===== config.mk =====
export PLATFORM = ihp-sg13g2
export DESIGN_NAME = dma_host_bus_master_flat
export DESIGN_NICKNAME = d
export VERILOG_FILES = /design/src/rtl/dma_host_bus_master_if.sv /design/src/rtl/dma_host_bus_master.sv /design/src/flat_wrapper.sv
export SDC_FILE = /design/constraint.sdc
export NUM_CORES = 1
export LEC_CHECK = 0
export BUFFER_PORTS_ARGS = -buffer_cell sg13g2_buf_4
export CAP_MARGIN = 20
export CORE_MARGIN = 20
export CORE_UTILIZATION = 50
export CTS_BUF_LIST = sg13g2_buf_8
export CTS_CLUSTER_SIZE = 7
export DETAILED_ROUTE_END_ITERATION = 8
export PLACE_DENSITY = 0.7
export SYNTH_ARGS = -nofsm -noshare
export SYNTH_HDL_FRONTEND = slang
export SYNTH_SLANG_ARGS = --single-unit

===== constraint.sdc =====
create_clock -name CLK -period 1.8 [get_ports CLK]
set_input_delay 0.18 -clock CLK [delete_from_list [all_inputs] [get_ports CLK]]
set_output_delay 0.18 -clock CLK [all_outputs]
set_load 0.02 [all_outputs]

===== src/rtl/dma_host_bus_master_if.sv =====
// Command/response handshake and DMA register-file pin bundle for dma_host_bus_master.
// The master modport is the initiator (DUT) view; slave is the command source / register-file side.
`timescale 1ns/1ps
interface dma_host_bus_master_if;
    logic        cmd_valid;
    logic        cmd_ready;
    logic [1:0]  cmd_op;
    logic [1:0]  cmd_chan;
    logic [15:0] cmd_addr;
    logic [15:0] cmd_count;
    logic [5:0]  cmd_mode;
    logic        rsp_valid;
    logic [15:0] rsp_data;
    logic        busy;
    logic        HLDA;
    logic        CS_N;
    logic        IOR_N;
    logic        IOW_N;
    logic [3:0]  A;
    logic [7:0]  DB_out;
    logic        DB_oe;
    logic [7:0]  DB_in;

    modport master (
        input  cmd_valid, cmd_op, cmd_chan, cmd_addr, cmd_count, cmd_mode, HLDA, DB_in,
        output cmd_ready, rsp_valid, rsp_data, busy, CS_N, IOR_N, IOW_N, A, DB_out, DB_oe
    );

    modport slave (
        output cmd_valid, cmd_op, cmd_chan, cmd_addr, cmd_count, cmd_mode, HLDA, DB_in,
        input  cmd_ready, rsp_valid, rsp_data, busy, CS_N, IOR_N, IOW_N, A, DB_out, DB_oe
    );
endinterface


===== src/rtl/dma_host_bus_master.sv =====
// Expands channel-level DMA commands into the 8-bit CS_N/IOR_N/IOW_N register cycles
// of the DMA register file, including byte-pointer flip-flop clears.
`timescale 1ns/1ps
module dma_host_bus_master #(
    parameter int unsigned IOW_PULSE = 2
) (
    input logic CLK,
    input logic RESET,
    dma_host_bus_master_if.master bus
);

    typedef enum logic [2:0] {
        S_IDLE, S_WAIT, S_SETUP, S_STROBE, S_HOLD, S_GAP, S_DONE
    } state_t;

    typedef enum logic [1:0] {
        OP_PROGRAM      = 2'd0,
        OP_READ_ADDR    = 2'd1,
        OP_READ_COUNT   = 2'd2,
        OP_MASTER_CLEAR = 2'd3
    } op_t;

    state_t      r_state;
    op_t         r_op;
    logic [1:0]  r_chan;
    logic [15:0] r_addr;
    logic [15:0] r_count;
    logic [5:0]  r_mode;
    logic [3:0]  r_step;
    logic [3:0]  r_strb_cnt;
    logic [7:0]  r_lo;
    logic [7:0]  r_hi;

    logic        r_cmd_ready;
    logic        r_rsp_valid;
    logic [15:0] r_rsp_data;
    logic        r_busy;
    logic        r_cs_n;
    logic        r_ior_n;
    logic        r_iow_n;
    logic [3:0]  r_a;
    logic [7:0]  r_db_out;
    logic        r_db_oe;

    logic [3:0]  w_reg_a;
    logic [7:0]  w_data;
    logic        w_rd;
    logic        w_last;
    logic [3:0]  w_chan_addr;
    logic [3:0]  w_chan_cnt;

    assign w_chan_addr = {1'b0, r_chan, 1'b0};
    assign w_chan_cnt  = {1'b0, r_chan, 1'b1};

    // Register address / data / direction for the current step of the latched command.
    always_comb begin
        w_reg_a = 4'hC;
        w_data  = '0;
        w_rd    = 1'b0;
        w_last  = 1'b0;
        case (r_op)
            OP_PROGRAM: begin
                w_last = (r_step == 4'd8);
                case (r_step)
                    4'd0: begin w_reg_a = 4'hA;        w_data = {6'b000001, r_chan}; end
                    4'd1, 4'd4: begin w_reg_a = 4'hC;  w_data = '0;                  end
                    4'd2: begin w_reg_a = w_chan_addr; w_data = r_addr[7:0];         end
                    4'd3: begin w_reg_a = w_chan_addr; w_data = r_addr[15:8];        end
                    4'd5: begin w_reg_a = w_chan_cnt;  w_data = r_count[7:0];        end
                    4'd6: begin w_reg_a = w_chan_cnt;  w_data = r_count[15:8];       end
                    4'd7: begin w_reg_a = 4'hB;        w_data = {r_mode, r_chan};    end
                    default: begin w_reg_a = 4'hA;     w_data = {6'b000000, r_chan}; end
                endcase
            end
            OP_READ_ADDR, OP_READ_COUNT: begin
                w_last = (r_step == 4'd2);
                if (r_step != 4'd0) begin
                    w_rd    = 1'b1;
                    w_reg_a = (r_op == OP_READ_COUNT) ? w_chan_cnt : w_chan_addr;
                end
            end
            default: begin
                w_last  = 1'b1;
                w_reg_a = 4'hD;
            end
        endcase
    end

    always_ff @(posedge CLK) begin
        if (RESET) begin
            r_state     <= S_IDLE;
            r_op        <= OP_PROGRAM;
            r_chan      <= '0;
            r_addr      <= '0;
            r_count     <= '0;
            r_mode      <= '0;
            r_step      <= '0;
            r_strb_cnt  <= '0;
            r_lo        <= '0;
            r_hi        <= '0;
            r_cmd_ready <= 1'b1;
            r_rsp_valid <= 1'b0;
            r_rsp_data  <= '0;
            r_busy      <= 1'b0;
            r_cs_n      <= 1'b1;
            r_ior_n     <= 1'b1;
            r_iow_n     <= 1'b1;
            r_a         <= '0;
            r_db_out    <= '0;
            r_db_oe     <= 1'b0;
        end else begin
            r_rsp_valid <= 1'b0;
            case (r_state)
                S_IDLE: begin
                    if (bus.cmd_valid && r_cmd_ready) begin
                        r_op        <= op_t'(bus.cmd_op);
                        r_chan      <= bus.cmd_chan;
                        r_addr      <= bus.cmd_addr;
                        r_count     <= bus.cmd_count;
                        r_mode      <= bus.cmd_mode;
                        r_step      <= '0;
                        r_cmd_ready <= 1'b0;
                        r_busy      <= 1'b1;
                        r_state     <= S_WAIT;
                    end
                end
                S_WAIT: begin
                    if (!bus.HLDA) begin
                        r_cs_n  <= 1'b0;
                        r_a     <= w_reg_a;
                        r_db_oe <= !w_rd;
                        if (!w_rd) r_db_out <= w_data;
                        r_state <= S_SETUP;
                    end
                end
                S_SETUP: begin
                    r_strb_cnt <= 4'(IOW_PULSE - 1);
                    if (w_rd) r_ior_n <= 1'b0;
                    else      r_iow_n <= 1'b0;
                    r_state <= S_STROBE;
                end
                S_STROBE: begin
                    if (r_strb_cnt == 4'd0) begin
                        r_ior_n <= 1'b1;
                        r_iow_n <= 1'b1;
                        // Read data is captured on the same edge that releases IOR_N.
                        if (w_rd) begin
                            if (r_step == 4'd1) r_lo <= bus.DB_in;
                            else                r_hi <= bus.DB_in;
                        end
                        r_state <= S_HOLD;
                    end else begin
                        r_strb_cnt <= r_strb_cnt - 4'd1;
                    end
                end
                S_HOLD: begin
                    r_cs_n  <= 1'b1;
                    r_db_oe <= 1'b0;
                    r_state <= S_GAP;
                end
                S_GAP: begin
                    if (w_last) begin
                        r_state <= S_DONE;
                    end else begin
                        r_step  <= r_step + 4'd1;
                        r_state <= S_WAIT;
                    end
                end
                default: begin
                    r_rsp_valid <= 1'b1;
                    r_rsp_data  <= (r_op == OP_READ_ADDR || r_op == OP_READ_COUNT) ? {r_hi, r_lo} : '0;
                    r_cmd_ready <= 1'b1;
                    r_busy      <= 1'b0;
                    r_state     <= S_IDLE;
                end
            endcase
        end
    end

    assign bus.cmd_ready = r_cmd_ready;
    assign bus.rsp_valid = r_rsp_valid;
    assign bus.rsp_data  = r_rsp_data;
    assign bus.busy      = r_busy;
    assign bus.CS_N      = r_cs_n;
    assign bus.IOR_N     = r_ior_n;
    assign bus.IOW_N     = r_iow_n;
    assign bus.A         = r_a;
    assign bus.DB_out    = r_db_out;
    assign bus.DB_oe     = r_db_oe;

endmodule


===== src/flat_wrapper.sv =====
// flat-port wrapper written by rule: the top's interface ports become plain ports
module dma_host_bus_master_flat 
#(
    parameter int unsigned IOW_PULSE = 2
)
  (CLK, RESET, bus_cmd_valid, bus_cmd_op, bus_cmd_chan, bus_cmd_addr, bus_cmd_count, bus_cmd_mode, bus_HLDA, bus_DB_in, bus_cmd_ready, bus_rsp_valid, bus_rsp_data, bus_busy, bus_CS_N, bus_IOR_N, bus_IOW_N, bus_A, bus_DB_out, bus_DB_oe);
  dma_host_bus_master_if bus_i ();
  input logic CLK;
  input logic RESET;
  input wire logic [$bits(bus_i.cmd_valid)-1:0] bus_cmd_valid;
  input wire logic [$bits(bus_i.cmd_op)-1:0] bus_cmd_op;
  input wire logic [$bits(bus_i.cmd_chan)-1:0] bus_cmd_chan;
  input wire logic [$bits(bus_i.cmd_addr)-1:0] bus_cmd_addr;
  input wire logic [$bits(bus_i.cmd_count)-1:0] bus_cmd_count;
  input wire logic [$bits(bus_i.cmd_mode)-1:0] bus_cmd_mode;
  input wire logic [$bits(bus_i.HLDA)-1:0] bus_HLDA;
  input wire logic [$bits(bus_i.DB_in)-1:0] bus_DB_in;
  output wire logic [$bits(bus_i.cmd_ready)-1:0] bus_cmd_ready;
  output wire logic [$bits(bus_i.rsp_valid)-1:0] bus_rsp_valid;
  output wire logic [$bits(bus_i.rsp_data)-1:0] bus_rsp_data;
  output wire logic [$bits(bus_i.busy)-1:0] bus_busy;
  output wire logic [$bits(bus_i.CS_N)-1:0] bus_CS_N;
  output wire logic [$bits(bus_i.IOR_N)-1:0] bus_IOR_N;
  output wire logic [$bits(bus_i.IOW_N)-1:0] bus_IOW_N;
  output wire logic [$bits(bus_i.A)-1:0] bus_A;
  output wire logic [$bits(bus_i.DB_out)-1:0] bus_DB_out;
  output wire logic [$bits(bus_i.DB_oe)-1:0] bus_DB_oe;
  assign bus_i.cmd_valid = bus_cmd_valid;
  assign bus_i.cmd_op = bus_cmd_op;
  assign bus_i.cmd_chan = bus_cmd_chan;
  assign bus_i.cmd_addr = bus_cmd_addr;
  assign bus_i.cmd_count = bus_cmd_count;
  assign bus_i.cmd_mode = bus_cmd_mode;
  assign bus_i.HLDA = bus_HLDA;
  assign bus_i.DB_in = bus_DB_in;
  assign bus_cmd_ready = bus_i.cmd_ready;
  assign bus_rsp_valid = bus_i.rsp_valid;
  assign bus_rsp_data = bus_i.rsp_data;
  assign bus_busy = bus_i.busy;
  assign bus_CS_N = bus_i.CS_N;
  assign bus_IOR_N = bus_i.IOR_N;
  assign bus_IOW_N = bus_i.IOW_N;
  assign bus_A = bus_i.A;
  assign bus_DB_out = bus_i.DB_out;
  assign bus_DB_oe = bus_i.DB_oe;
  dma_host_bus_master #(.IOW_PULSE(IOW_PULSE)) u_core (.CLK(CLK), .RESET(RESET), .bus(bus_i));
endmodule

==> results of run 1 <==
## power groups by stage
stage | clock (W) | combinational (W) | sequential (W)
final | 0.00126 | 0.000444 | 0.00331
after global routing | 0.00137 | 0.000499 | 0.00332
after CTS | 0.00130 | 0.000444 | 0.00331
after detailed placement | 0 | 0.000441 | 0.00334
after global placement | 0 | 0.000434 | 0.00334
after floorplan | 0 | 0.000250 | 0.00333
## logic make-up (layout without fill, tap and decap cells)
| family | after synthesis | in the layout | share of synthesized area [%] |
|---|---|---|---|
| AO/OA/AOI/OAI | 145 | 145 | 15.8 |
| XOR/XNOR | 1 | 1 | 0.159 |
| buffers and inverters | 75 | 198 | 5.67 |
| flip-flops | 104 | 104 | 55.9 |
| multiplexers | 19 | 19 | 3.78 |
| other | 1 | 104 | 0.0796 |
| AND/OR/NAND/NOR | 206 | 206 | 18.7 |
## per-stage QoR
stage                     hold WS [ns]  util (%)  setup WS (ns)  area [µm²]
final                           0.0993      65.6          0.309       11700
after global routing            0.0797      65.6          0.218       11700
after CTS                       0.0888      65.6          0.329       11700
after detailed placement         0.279      63.1          0.350       11200
after global placement           0.277      63.1          0.388       11200
after floorplan                  0.276         -          0.568        9860
## per-layer routing
metal,GRT usage [%],wire length [µm]
Metal5,0,0
Metal4,0,170
Metal3,13.0,7900
Metal2,21.0,9870
## registers in the layout, indices dropped and copies added (netlist names), 2 cells and up
| name | count |
|---|---|
| u_core.bus.rsp_data | 16 |
| u_core.r_state | 3 |
| u_core.r_op | 2 |
| u_core.r_mode | 6 |
| u_core.bus.DB_out | 8 |
| u_core.bus.A | 4 |
| u_core.r_step | 4 |
| u_core.r_addr | 16 |
| u_core.r_hi | 8 |
| u_core.r_count | 16 |
| u_core.r_chan | 2 |
| u_core.r_lo | 8 |
| u_core.r_strb_cnt | 4 |
## worst max-delay path: stages (launching register included)
cell	delay, ns
sg13g2_dfrbpq_1	0.23
sg13g2_nor4_2	0.30
sg13g2_nor2b_2	0.21
sg13g2_nand4_1	0.14
sg13g2_buf_1	0.22
sg13g2_mux2_1	0.18
sg13g2_and2_1	0.09
## cell usage in the layout, fill, tap and decap left out, drive strengths merged
cell,n
o21ai,35
or2,2
nand2,113
xnor2,1
and2,24
buf,157
and4,1
and3,1
nor4,4
dfrbpq,104
mux2,19
nor2,22
a21o,4
a221oi,8
nand2b,6
nor3,3
or3,3
inv,41
nand3b,4
tiehi,104
a22oi,35
nor2b,10
nand4,1
a21oi,63
nand3,12
## cell type report
type                    count  area share, %
repair buffers            140           14.6
tie cells                 104           6.47
multi-input cells         371           30.0
inverters                  33           1.54
clock buffers              17           3.44
flip-flops and latches    104           43.7
clock inverters             8          0.373
## final timing paths
check	from	endpoint	cells after the start	slack, ns
min reg2reg	u_core.bus.DB_out[2]$_SDFFE_PP0P_	u_core.bus.DB_out[2]$_SDFFE_PP0P_	2	0.29
min	RESET	u_core.r_strb_cnt[2]$_SDFFE_PP0P_	2	0.1
max reg2reg	u_core.r_strb_cnt[0]$_SDFFE_PP0P_	u_core.r_lo[0]$_SDFFE_PP0P_	6	0.31
max	u_core.r_strb_cnt[0]$_SDFFE_PP0P_	u_core.r_lo[0]$_SDFFE_PP0P_	6	0.31
==> flow_results.org, run 1 <==
** Outcome
- The run finished, with violations left.
- Violations in the final reports :: fanout limit

** Setup path
- Setup Crit Path Kind :: reg -> reg
- Along the worst path, the maximum fanout reaches 8.
- Arrival time of data at the critical path endpoint :: 1.60 ns
- STA classifies the critical path startpoint as a flip-flop.
- Data required time at the worst endpoint :: 1.91 ns
- STA classifies the critical path endpoint as a flip-flop.

** Layout
- Area of all sequential standard cells :: 0.00509 mm²
- Antenna fix cells :: 0
- Compared with the post-synthesis result, the final layout area differs by 28.0%.
- Counting the fill cells in the layout gives 894.
- Once layout is complete, the cells apart from fillers number 777.
- Multi-input gate area :: 0.00350 mm²
- Cells with a size suffix above 1 make up 15.1% of the layout.
- At the end of the flow, the number of nets in the layout was 825.

** Place
- Port bufs :: 88
- Detailed placement ended at an HPWL of 14600 µm.
- Counting tap cells, the placed design contains a total of 752 instances.
- GP Congestion :: 0.525

** STA
- In this run the tightest slew margin relative to its limit is 87.5%.
- Number of max-fanout violations in the final report :: 1
- For the pin with the worst max-slew slack, the measured transition is 0.313 ns.
- Crit path time final :: 1.49 ns
- The number of failing hold endpoints at the final stage is 0.
- The final count of pins violating max slew was 0.
- Total of endpoints with negative setup slack in the final report :: 0
- FMAX :: 671 MHz
- Unrepaired setup endpoints after global routing :: false
- Worst clock skew :: 0.00575 ns
- Post-Route Setup TNS :: 0 ns
- Share of the cycle needed by the critical path after routing :: 82.8%

** Global route
- Number of antenna violations at the first check in global routing :: 0
- The via count of the first global-routing pass is 4486.
- Pin count of the biggest net entering global routing :: 17
- For this run the aggregate overflow at the end of global routing stands at 0.
- Global-route wire length before repair :: 29000 µm
- Total routing resource utilization after global routing :: 8.26%

** Hold path
- Worst min-delay path category :: in -> reg

** CTS
- Buffers added to address setup during post-CTS repair amount to 0.
- Clock-pin slew was measured on the worst setup and hold paths at 0.03 ns.
- Number of buffers on the longest clock path :: 2
- TritonCTS clock tree :: done
- Clk sink count :: 104
- Counting the buffers created by CTS gives 17.
- The later pin in the worst-skew pair is clocked with a latency of 0.23 ns.
- CTS placed an instance of sg13g2_buf_8 at the clock tree root.
- Gates resized during post-CTS repair numbered 0.
- Number of buffers added to fix hold violations after cts :: 0
- The H-tree was split into 4 levels.

** Drt
- Number of DRC markers after the initial detailed-route iteration :: 189
- In the routed design, unresolved DRC markers number 0.
- Residual antenna-violating net count after detailed routing :: 0
- Vias after detailed routing :: 4149
- Number of detailed-route iterations in the first pass :: 4
- Mean routed wirelength per cell :: 23.1 µm
- After detailed routing, the total wire length is 17900 µm.
- Detailed-route vias per instance :: 5.34

** Die
- Initial core utilization :: 51.3%
- Std-Cell Rows :: 35
- In this run the vertical extent of the chip is 175 µm.
- Measured along the x axis, the die boundary spans 175 µm.
- Tapcells inserted :: 0
- Die footprint :: 0.0306 mm²
- # IOs :: 89
- Placeable core region :: 0.0178 mm²

** Yosys
- A synthesized cell averages 16.5 µm².
- Mapped Area :: 0.00912 mm²
- Synth warnings :: 1
- The most common cell in the synthesized netlist is sg13g2_nand2_1.
- Unique cell type count in the Yosys netlist :: 31
- Commonest cells in the synthesized netlist :: sg13g2_nand2_1 (113), sg13g2_dfrbpq_1 (104), sg13g2_a21oi_1 (63), sg13g2_buf_1 (38)
- For this run, the register share of the synthesized area comes to 55.9%.
- Number of standard cells after synthesis :: 551
- Among all flip-flop cells after synthesis, the most frequent one is sg13g2_dfrbpq_1.
- Post-synthesis register bit count :: 104
- Of the post-synthesis cell area, the dominant cell type holds 55.9%.
- Cell taking the most area after synthesis :: sg13g2_dfrbpq_1
- Synth area leaders :: sg13g2_dfrbpq_1 (56%), sg13g2_nand2_1 (9.0%), sg13g2_a21oi_1 (6.3%), sg13g2_a22oi_1 (4.2%), sg13g2_mux2_1 (3.8%)

** Job
- Max-capacitance violation count :: 0

** Power
- Leakage power total :: 448 nW
- Internal power comes to 0.00416 W.
- Clock power share :: 25.2%
- Peak supply drop :: 16.5 mV
- Sequential group share of total power :: 66.0%
- Pwr Total :: 0.00502 W
- Power density over cell area :: 430 mW/mm²
- Of the total power, combinational logic draws 8.9%.
- For this design the total switching power over the nets is 0.000861 W.
- Of the total power, the share spent switching nets is 17.2%.
Power figures use the tool's default switching activity.
==> inputs of run 2 (changes only) <==
PLACE_DENSITY = 0.73   (was 0.7)
clock period = 1.2 ns   (was 1.8 ns; I/O delays follow)
==> run 2 against run 1 <==
Effect of this change:
- the run still ends with fanout limit unresolved
- fmax grew 25%
- hold slack lost 0.040 ns
- first-iteration DRC count grew 14%
- critical path depth is the same
- critical path type unchanged
==> flow_results.org, run 2 (synthesized netlist as in run 1, its figures left out) <==
** Outcome
- Status :: finished with violations
- The final reports fail on fanout limit.

** Setup path
- In this run the critical register-to-register path is captured at u_core.r_lo[4]$_SDFFE_PP0P_.
- Peak fanout along the critical path :: 8
- STA classifies the critical path endpoint as a flip-flop.
- Worst setup endpoint :: u_core.r_lo[4]$_SDFFE_PP0P_
- Startpoint type of the worst setup path :: flip-flop
- Worst R2R Setup Slack :: 0.005 ns
- Data required time at the worst endpoint :: 1.32 ns
- Arrival time of data at the critical path endpoint :: 1.31 ns
- The critical path starts at u_core.r_step[3]$_SDFFE_PP0P_.
- Startpoint of the worst-slack reg-to-reg timing path :: u_core.r_step[3]$_SDFFE_PP0P_
- R2R depth :: 6
- The critical path is of the reg -> reg type.

** Drt
- Routed Metal4 length :: 509 µm
- After detailed routing, the number of remaining DRC violations is 0.
- Detailed-route vias per instance :: 5.48
- Vias after detailed routing :: 4480
- For this block, the routed nets add up to 18900 µm of wire.
- After detailed routing, the average wire length per cell comes to 23.1 µm.
- Metal2 Routed Length :: 10100 µm
- Number of detailed-route iterations in the first pass :: 4
- Metal3 Routed Length :: 8270 µm
- Residual antenna-violating net count after detailed routing :: 0
- In this run, the number of DRC markers left after iteration 0 of detailed routing was 215.

** Layout
- In the layout the commonest cells are sg13g2_nand2_1 (113), sg13g2_tiehi (104), sg13g2_dfrbpq_1 (99), sg13g2_buf_4 (98).
- Leaving out fill and tap cells, the most frequent cell in the layout is sg13g2_nand2_1.
- Antenna fix cells :: 0
- Cells with a size suffix above 1 make up 18.6% of the layout.
- Final net count :: 866
- The area growth from synthesis to layout is 33.7%.

** Die
- Pin placement for this block handled 89 I/O pins.
- Die footprint :: 0.0306 mm²
- Chip height :: 175 µm
- Placeable core region :: 0.0178 mm²
- The floorplan has 35 rows.
- Initial core utilization :: 51.3%
- During tapcell insertion the tool placed 0 well taps.
- Die width :: 175 µm

** CTS
- Clock transition at the registers of the reported paths :: 0.03 ns
- In this run the deepest clock path goes through 2 buffers.
- At the later pin of the worst-skew pair, clock insertion delay measures 0.23 ns.
- Library cell used as clock root buffer :: sg13g2_buf_8
- Total number of H-tree levels :: 4
- Hold repair after CTS inserted 0 buffers.
- TritonCTS clock tree :: done
- Clk sink count :: 104
- Number of buffers created by CTS :: 17

** STA
- The clock period could shrink to 1.19 ns.
- Number of max-fanout violations in the final report :: 1
- Slew @ Worst Pin :: 0.267 ns
- Total count of max-transition violations in the final report :: 0
- Share of the cycle needed by the critical path after routing :: 99.6%
- Slew headroom :: 89.4%
- Total of endpoints with negative setup slack in the final report :: 0
- Worst clock skew :: 0.00768 ns
- Post-Route Setup TNS :: 0 ns
- For this run, the top clock speed supported by timing is 837 MHz.
- Number of hold violations in the final report :: 0
- Unrepaired setup endpoints after global routing :: true

** Place
- The congestion estimate from routability-driven global placement came to 0.506.
- Detailed placement ended at an HPWL of 15200 µm.
- During placement, the flow inserted port buffers numbering 88.

** Global route
- Via count of the first global-routing pass :: 4563
- Global-route wire length before repair :: 29400 µm
- The initial antenna violation count is 0.
- Pin count of the biggest net entering global routing :: 17
- Total overflow reported by the global router :: 0
- Total routing resource utilization after global routing :: 8.38%

** Power
- Leakage power total :: 420 nW
- Pwr Total :: 0.00760 W
- IR analysis of the VDD net gives a maximum drop of 10.5 mV.
- Power density over cell area :: 623 mW/mm²

** Hold path
- Worst min-delay path category :: in -> reg
- Cell depth of the worst hold path :: 3

** Job
- The tool flagged a number of max-cap violations equal to 0.
## run 2: stage by stage
step | hold WS, ns | utilization, % | cells | area (µm²) | setup WS (ns)
after CTS | 0.0420 | 67.7 | 812 | 12000 | 0.0000384
after global placement | 0.276 | 65.2 | 787 | 11600 | 0.00783
after global routing | 0.0393 | 68.6 | 818 | 12200 | -0.0517
final | 0.0593 | 68.6 | 818 | 12200 | 0.00502
after detailed placement | 0.280 | 65.2 | 787 | 11600 | 0.0135
after floorplan | 0.226 | - | 654 | 9860 | 0.0165
## run 2: cell type report
| type | count | area, µm² |
|---|---|---|
| Clock buffer | 17 | 401 |
| Clock inverter | 8 | 43.5 |
| Fill cell | 881 | 5590 |
| Inverter | 33 | 180 |
| Multi-Input combinational cell | 371 | 3530 |
| Sequential cell | 104 | 5100 |
| Tie cell | 104 | 755 |
| Timing Repair Buffer | 181 | 2180 |
## run 2: worst min-delay path by stage
stage                                 startpoint                           endpoint  slack [ns]
3_3_place_gp   u_core.bus.DB_out[7]$_SDFFE_PP0P_  u_core.bus.DB_out[7]$_SDFFE_PP0P_        0.28
4_1_cts                         bus_cmd_addr[10]     u_core.r_addr[10]$_SDFFE_PP0P_        0.04
2_1_floorplan                    bus_cmd_addr[0]      u_core.r_addr[0]$_SDFFE_PP0P_        0.23
6_report                       bus_cmd_count[11]    u_core.r_count[11]$_SDFFE_PP0P_        0.06
3_5_place_dp   u_core.bus.DB_out[5]$_SDFFE_PP0P_  u_core.bus.DB_out[5]$_SDFFE_PP0P_        0.28
5_1_grt                          bus_cmd_addr[3]      u_core.r_addr[3]$_SDFFE_PP0P_        0.04
## run 2: routing by layer
layer   up-vias  global-route usage (%)  share of wire (%)
Metal1     2380                       -                  -
Metal2     1995                    21.3                 53
Metal3      103                    13.2                 44
Metal4        2                       0                2.7
Metal5        -                       0              0.085
## run 2: timing repair
action | 4_1_cts | 5_1_grt
hold endpoints to repair | 0 | 0
setup buffers | 0 | 6
cloned | 0 | 0
pin swaps | 0 | 12
gates resized for setup | 1 | 22
setup endpoints to repair | 3 | 83
## run 2: power by group
group	internal, W	switching (W)
combinational	0.000322	0.000395
sequential	0.00489	0.0000768
clock	0.00105	0.000857
total	0.00627	0.00133
## run 2: worst max-delay path: stages (launching register included)
cell and delay, ns:
sg13g2_dfrbpq_1 0.22, sg13g2_nor4_1 0.24, sg13g2_nor2_1 0.15, sg13g2_nand4_1 0.08, sg13g2_buf_4 0.14, sg13g2_mux2_1 0.17, sg13g2_and2_1 0.08
==> inputs of run 3 (changes only) <==
ABC_AREA = 1   (was default)
PLACE_DENSITY = 0.72   (was 0.73)
REMOVE_ABC_BUFFERS = 1   (was default)
==> run 3 against run 2 <==
Effect of this change:
- the run still ends with fanout limit unresolved
- clock power is essentially flat
- setup slack gained 0.10 ns
- utilization decreased by 2.0 points
- die area increased by 1.9%
- clock-buffer cell count did not move
- clock skew is 0.0031 ns lower
- synthesized cell count is 7.6% higher
- register-to-register slack better by 0.10 ns
- largest power group unchanged
==> flow_results.org, run 3 <==
** Drt
- The first routing iteration left 173 violations.
- The highest metal layer carrying signal wires in the routed design is Metal4.
- Wires add up to 17200 µm.
- In the detailed route, the total length drawn on Metal3 is 7400 µm.
- Detailed-route vias per instance :: 5.04
- Detailed routing inserted a total of 4228 vias.
- Routed Metal4 length :: 348 µm
- DR DRC count :: 0
- Residual antenna-violating net count after detailed routing :: 0
- Mean routed wirelength per cell :: 20.5 µm
- The first detailed-routing pass took 4 iterations.
- For this block, wires on Metal2 add up to 9490 µm.

** Setup path
- The critical path crosses 9 cells after its start point.
- The most critical setup path has its endpoint at u_core.bus.DB_out[7]$_SDFFE_PP0P_.
- Critical path's slowest cell :: sg13g2_dfrbpq_1
- Among the stages of the critical path, the cell type that occurs most often is sg13g2_nand2_1.
- Of all nets on the critical path, the largest fanout is 5.
- The worst register-to-register path has a depth of 9.
- Startpoint of the worst-slack reg-to-reg timing path :: u_core.r_step[2]$_SDFFE_PP0P_
- By startpoint and endpoint, the worst setup path is classified as reg -> reg.
- Startpoint type of the worst setup path :: flip-flop
- For this run, the slowest stage of the critical path takes 0.23 ns.
- Arrival time of data at the critical path endpoint :: 1.19 ns
- Together, buffers and inverters on the worst path number 2.
- Family of cells with the greatest summed delay on the critical path :: simple AND/OR/NAND/NOR gates
- Cell-by-cell listing of the critical path :: inv_1 -> nor2_2 -> nand2_1 -> buf_1 -> nor2_1 -> nor3_1 -> nand2_1 -> nand2_1 -> a21oi_1
- STA puts the critical path data required time at 1.30 ns.
- Worst R2R Setup Slack :: 0.10 ns
- STA classifies the critical path endpoint as a flip-flop.
- The most critical setup path has its startpoint at u_core.r_step[2]$_SDFFE_PP0P_.
- Destination of the worst register-to-register timing path :: u_core.bus.DB_out[7]$_SDFFE_PP0P_

** STA
- Number of hold violations in the final report :: 0
- Dividing the final minimum period by the clock period gives 91.3%.
- Total count of max-transition violations in the final report :: 0
- Crit path time final :: 1.10 ns
- Final worst setup slack :: 0.105 ns
- At the pin with the least slew margin, the transition time is 0.235 ns.
- In the final timing run, aggregate negative setup slack is 0 ns.
- Worst clock skew :: 0.00455 ns
- Headroom to the max-slew limit came out at 90.6%.
- Timing would allow up to 913 MHz.
- Total of endpoints with negative setup slack in the final report :: 0
- The max-fanout violation count was 1.

** Yosys
- The most used flip-flop cell after synthesis is sg13g2_dfrbpq_1.
- Post-synthesis register bit count :: 104
- Commonest cells in the synthesized netlist :: sg13g2_dfrbpq_1 (104), sg13g2_nand2_1 (85), sg13g2_inv_1 (75), sg13g2_a21oi_1 (71), sg13g2_o21ai_1 (68)
- Cell taking the most area after synthesis :: sg13g2_dfrbpq_1
- Main combinational cell family by area after synthesis :: simple AND/OR/NAND/NOR gates
- Summing the areas of all compound-gate instances in the mapped netlist gives 14.2% of the synthesized area.
- Synth area leaders :: sg13g2_dfrbpq_1 (55%), sg13g2_a21oi_1 (6.9%), sg13g2_nand2_1 (6.6%), sg13g2_o21ai_1 (6.6%), sg13g2_inv_1 (4.4%)
- Measured against the total synthesized area, the mux share comes to 0%.
- Sequential cells were found to cover 54.6% of the synthesized design area.
- Simple logic cell fraction of the synthesized area :: 22.1%
- Mapped Area :: 0.00934 mm²
- A synthesized cell averages 15.7 µm².
- Synth warnings :: 1
- Summed over its instances, the top area cell type makes up 54.6% of the synthesized netlist area.
- Of the total synthesized cell area, the portion taken by XOR and XNOR cells is 0.155%.
- Unique cell type count in the Yosys netlist :: 25
- Number of standard cells after synthesis :: 593
- sg13g2_dfrbpq_1 is the most common cell in the netlist.

** Outcome
- Violations in the final reports :: fanout limit
- Status :: finished with violations

** Layout
- The library cell used most frequently in the layout, excluding fill and tap cells, is sg13g2_tiehi.
- The area growth from synthesis to layout is 28.6%.
- Fraction of final layout cells sized beyond drive strength 1 :: 23.4%
- The number of antenna diodes in the final layout is 0.
- Once layout is complete, the utilization of the core stands at 66.6%.
- In the final design database the tool counted 887 nets.
- Most frequent cells in the layout :: sg13g2_tiehi (104), sg13g2_dfrbpq_1 (103), sg13g2_buf_4 (92), sg13g2_nand2_1 (84), sg13g2_inv_1 (81)
- Number of filler instances in the final layout :: 954
- Non-filler instance count after layout :: 839

** CTS
- Number of buffers added to fix hold violations after cts :: 0
- Library cell used as clock root buffer :: sg13g2_buf_8
- The clock reaches the later pin of the worst-skew pair after 0.23 ns.
- Number of buffers created by CTS :: 17
- For this design, the sink count on the clock tree is 104.
- Number of buffers on the longest clock path :: 2
- TritonCTS built the clock tree.
- Clock-pin slew was measured on the worst setup and hold paths at 0.03 ns.
- Total number of H-tree levels :: 4

** Global route
- Total routing resource utilization after global routing :: 7.67%
- For this run the aggregate overflow at the end of global routing stands at 0.
- The initial antenna violation count is 0.
- Entering global routing, the biggest net connects 17 pins.
- The via count of the first global-routing pass came to 4379.
- The first global-routing pass estimated 27500 µm of wire.

** Die
- Once the floorplan was initialized, standard cells occupied 51.8% of the core.
- During tapcell insertion the tool placed 0 well taps.
- Chip height :: 177 µm
- Std-Cell Rows :: 35
- The die covers 0.0312 mm².
- # IOs :: 89
- Placeable core region :: 0.0180 mm²
- Die width :: 177 µm

** Power
- Power density over cell area :: 709 mW/mm²
- IR analysis of the VDD net gives a maximum drop of 13.4 mV.
- Leakage power total :: 441 nW
- The completed layout was analyzed and its total power is 0.00852 W.

** Place
- At the end of routability-driven placement, the weighted congestion stood at 0.527.
- Port bufs :: 88
- Placed Instances :: 810
- Timing analysis after detailed placement gives a worst setup slack of -0.0213 ns.
- The wire-length estimate of the detail-placed layout is 14200 µm.

** Hold path
- Worst min-delay path category :: in -> reg
- Cell depth of the worst hold path :: 2

** Job
- The tool flagged a number of max-cap violations equal to 0.
## run 3: through the flow
step,cell area [µm²],hold slack (ns)
after floorplan,9730,0.173
after global placement,11500,0.276
after detailed placement,11500,0.280
after CTS,11900,0.0628
after global routing,12000,0.0706
final,12000,0.0675
## run 3: final cells by class
type,instances,area [µm²],share of cell area [%]
clock buffer,17,401,3.34
clock inverter,8,43.5,0.363
inverter,81,481,4.00
multi-input combinational,379,3430,28.6
sequential,104,5100,42.5
tie,104,755,6.29
timing repair buffer,146,1800,15.0
## run 3: per-layer routing
metal   vias to the layer above  global-route usage [%]
Metal2                     1792                    20.0
Metal1                     2371                       -
Metal4                        0                  0.0147
Metal3                       65                    11.7
Metal5                        -                       0
## run 3: worst reg2reg max path: cells and delay by family (launching register included)
kind | cells | stage delay, ns
AND/OR/NAND/NOR | 6 | 0.46
flip-flops | 1 | 0.23
buffers and inverters | 2 | 0.23
AO/OA/AOI/OAI | 1 | 0.07
## run 3: repair_timing
item / in CTS / in global routing
setup buffers: 0 / 4
pin swaps: 0 / 4
gates resized for setup: 2 / 11
setup endpoints to repair: 19 / 66
## run 3: worst min-delay path by stage
stage                                      startpoint                           endpoint  slack, ns
floorplan                                       RESET  u_core.bus.DB_out[0]$_SDFFE_PP0P_       0.17
global placement    u_core.r_strb_cnt[3]$_SDFFE_PP0P_  u_core.r_strb_cnt[3]$_SDFFE_PP0P_       0.28
detailed placement     u_core.r_count[9]$_SDFFE_PP0P_     u_core.r_count[9]$_SDFFE_PP0P_       0.28
CTS                                             RESET  u_core.bus.DB_out[1]$_SDFFE_PP0P_       0.06
global route                                    RESET  u_core.bus.DB_out[1]$_SDFFE_PP0P_       0.07
finish                                          RESET  u_core.bus.DB_out[1]$_SDFFE_PP0P_       0.07
## run 3: kinds of logic after synthesis
logic type	after synthesis
AO/OA/AOI/OAI	144
flip-flops	104
buffers and inverters	109
other	1
AND/OR/NAND/NOR	234
XOR/XNOR	1
## run 3: power breakdown
| part | switching, W | internal, W | total (W) |
|---|---|---|---|
| Combinational | 0.000741 | 0.000492 | 0.00123 |
| Sequential | 0.000138 | 0.00526 | 0.00540 |
| Clock | 0.000834 | 0.00105 | 0.00189 |
| Total | 0.00171 | 0.00680 | 0.00852 |
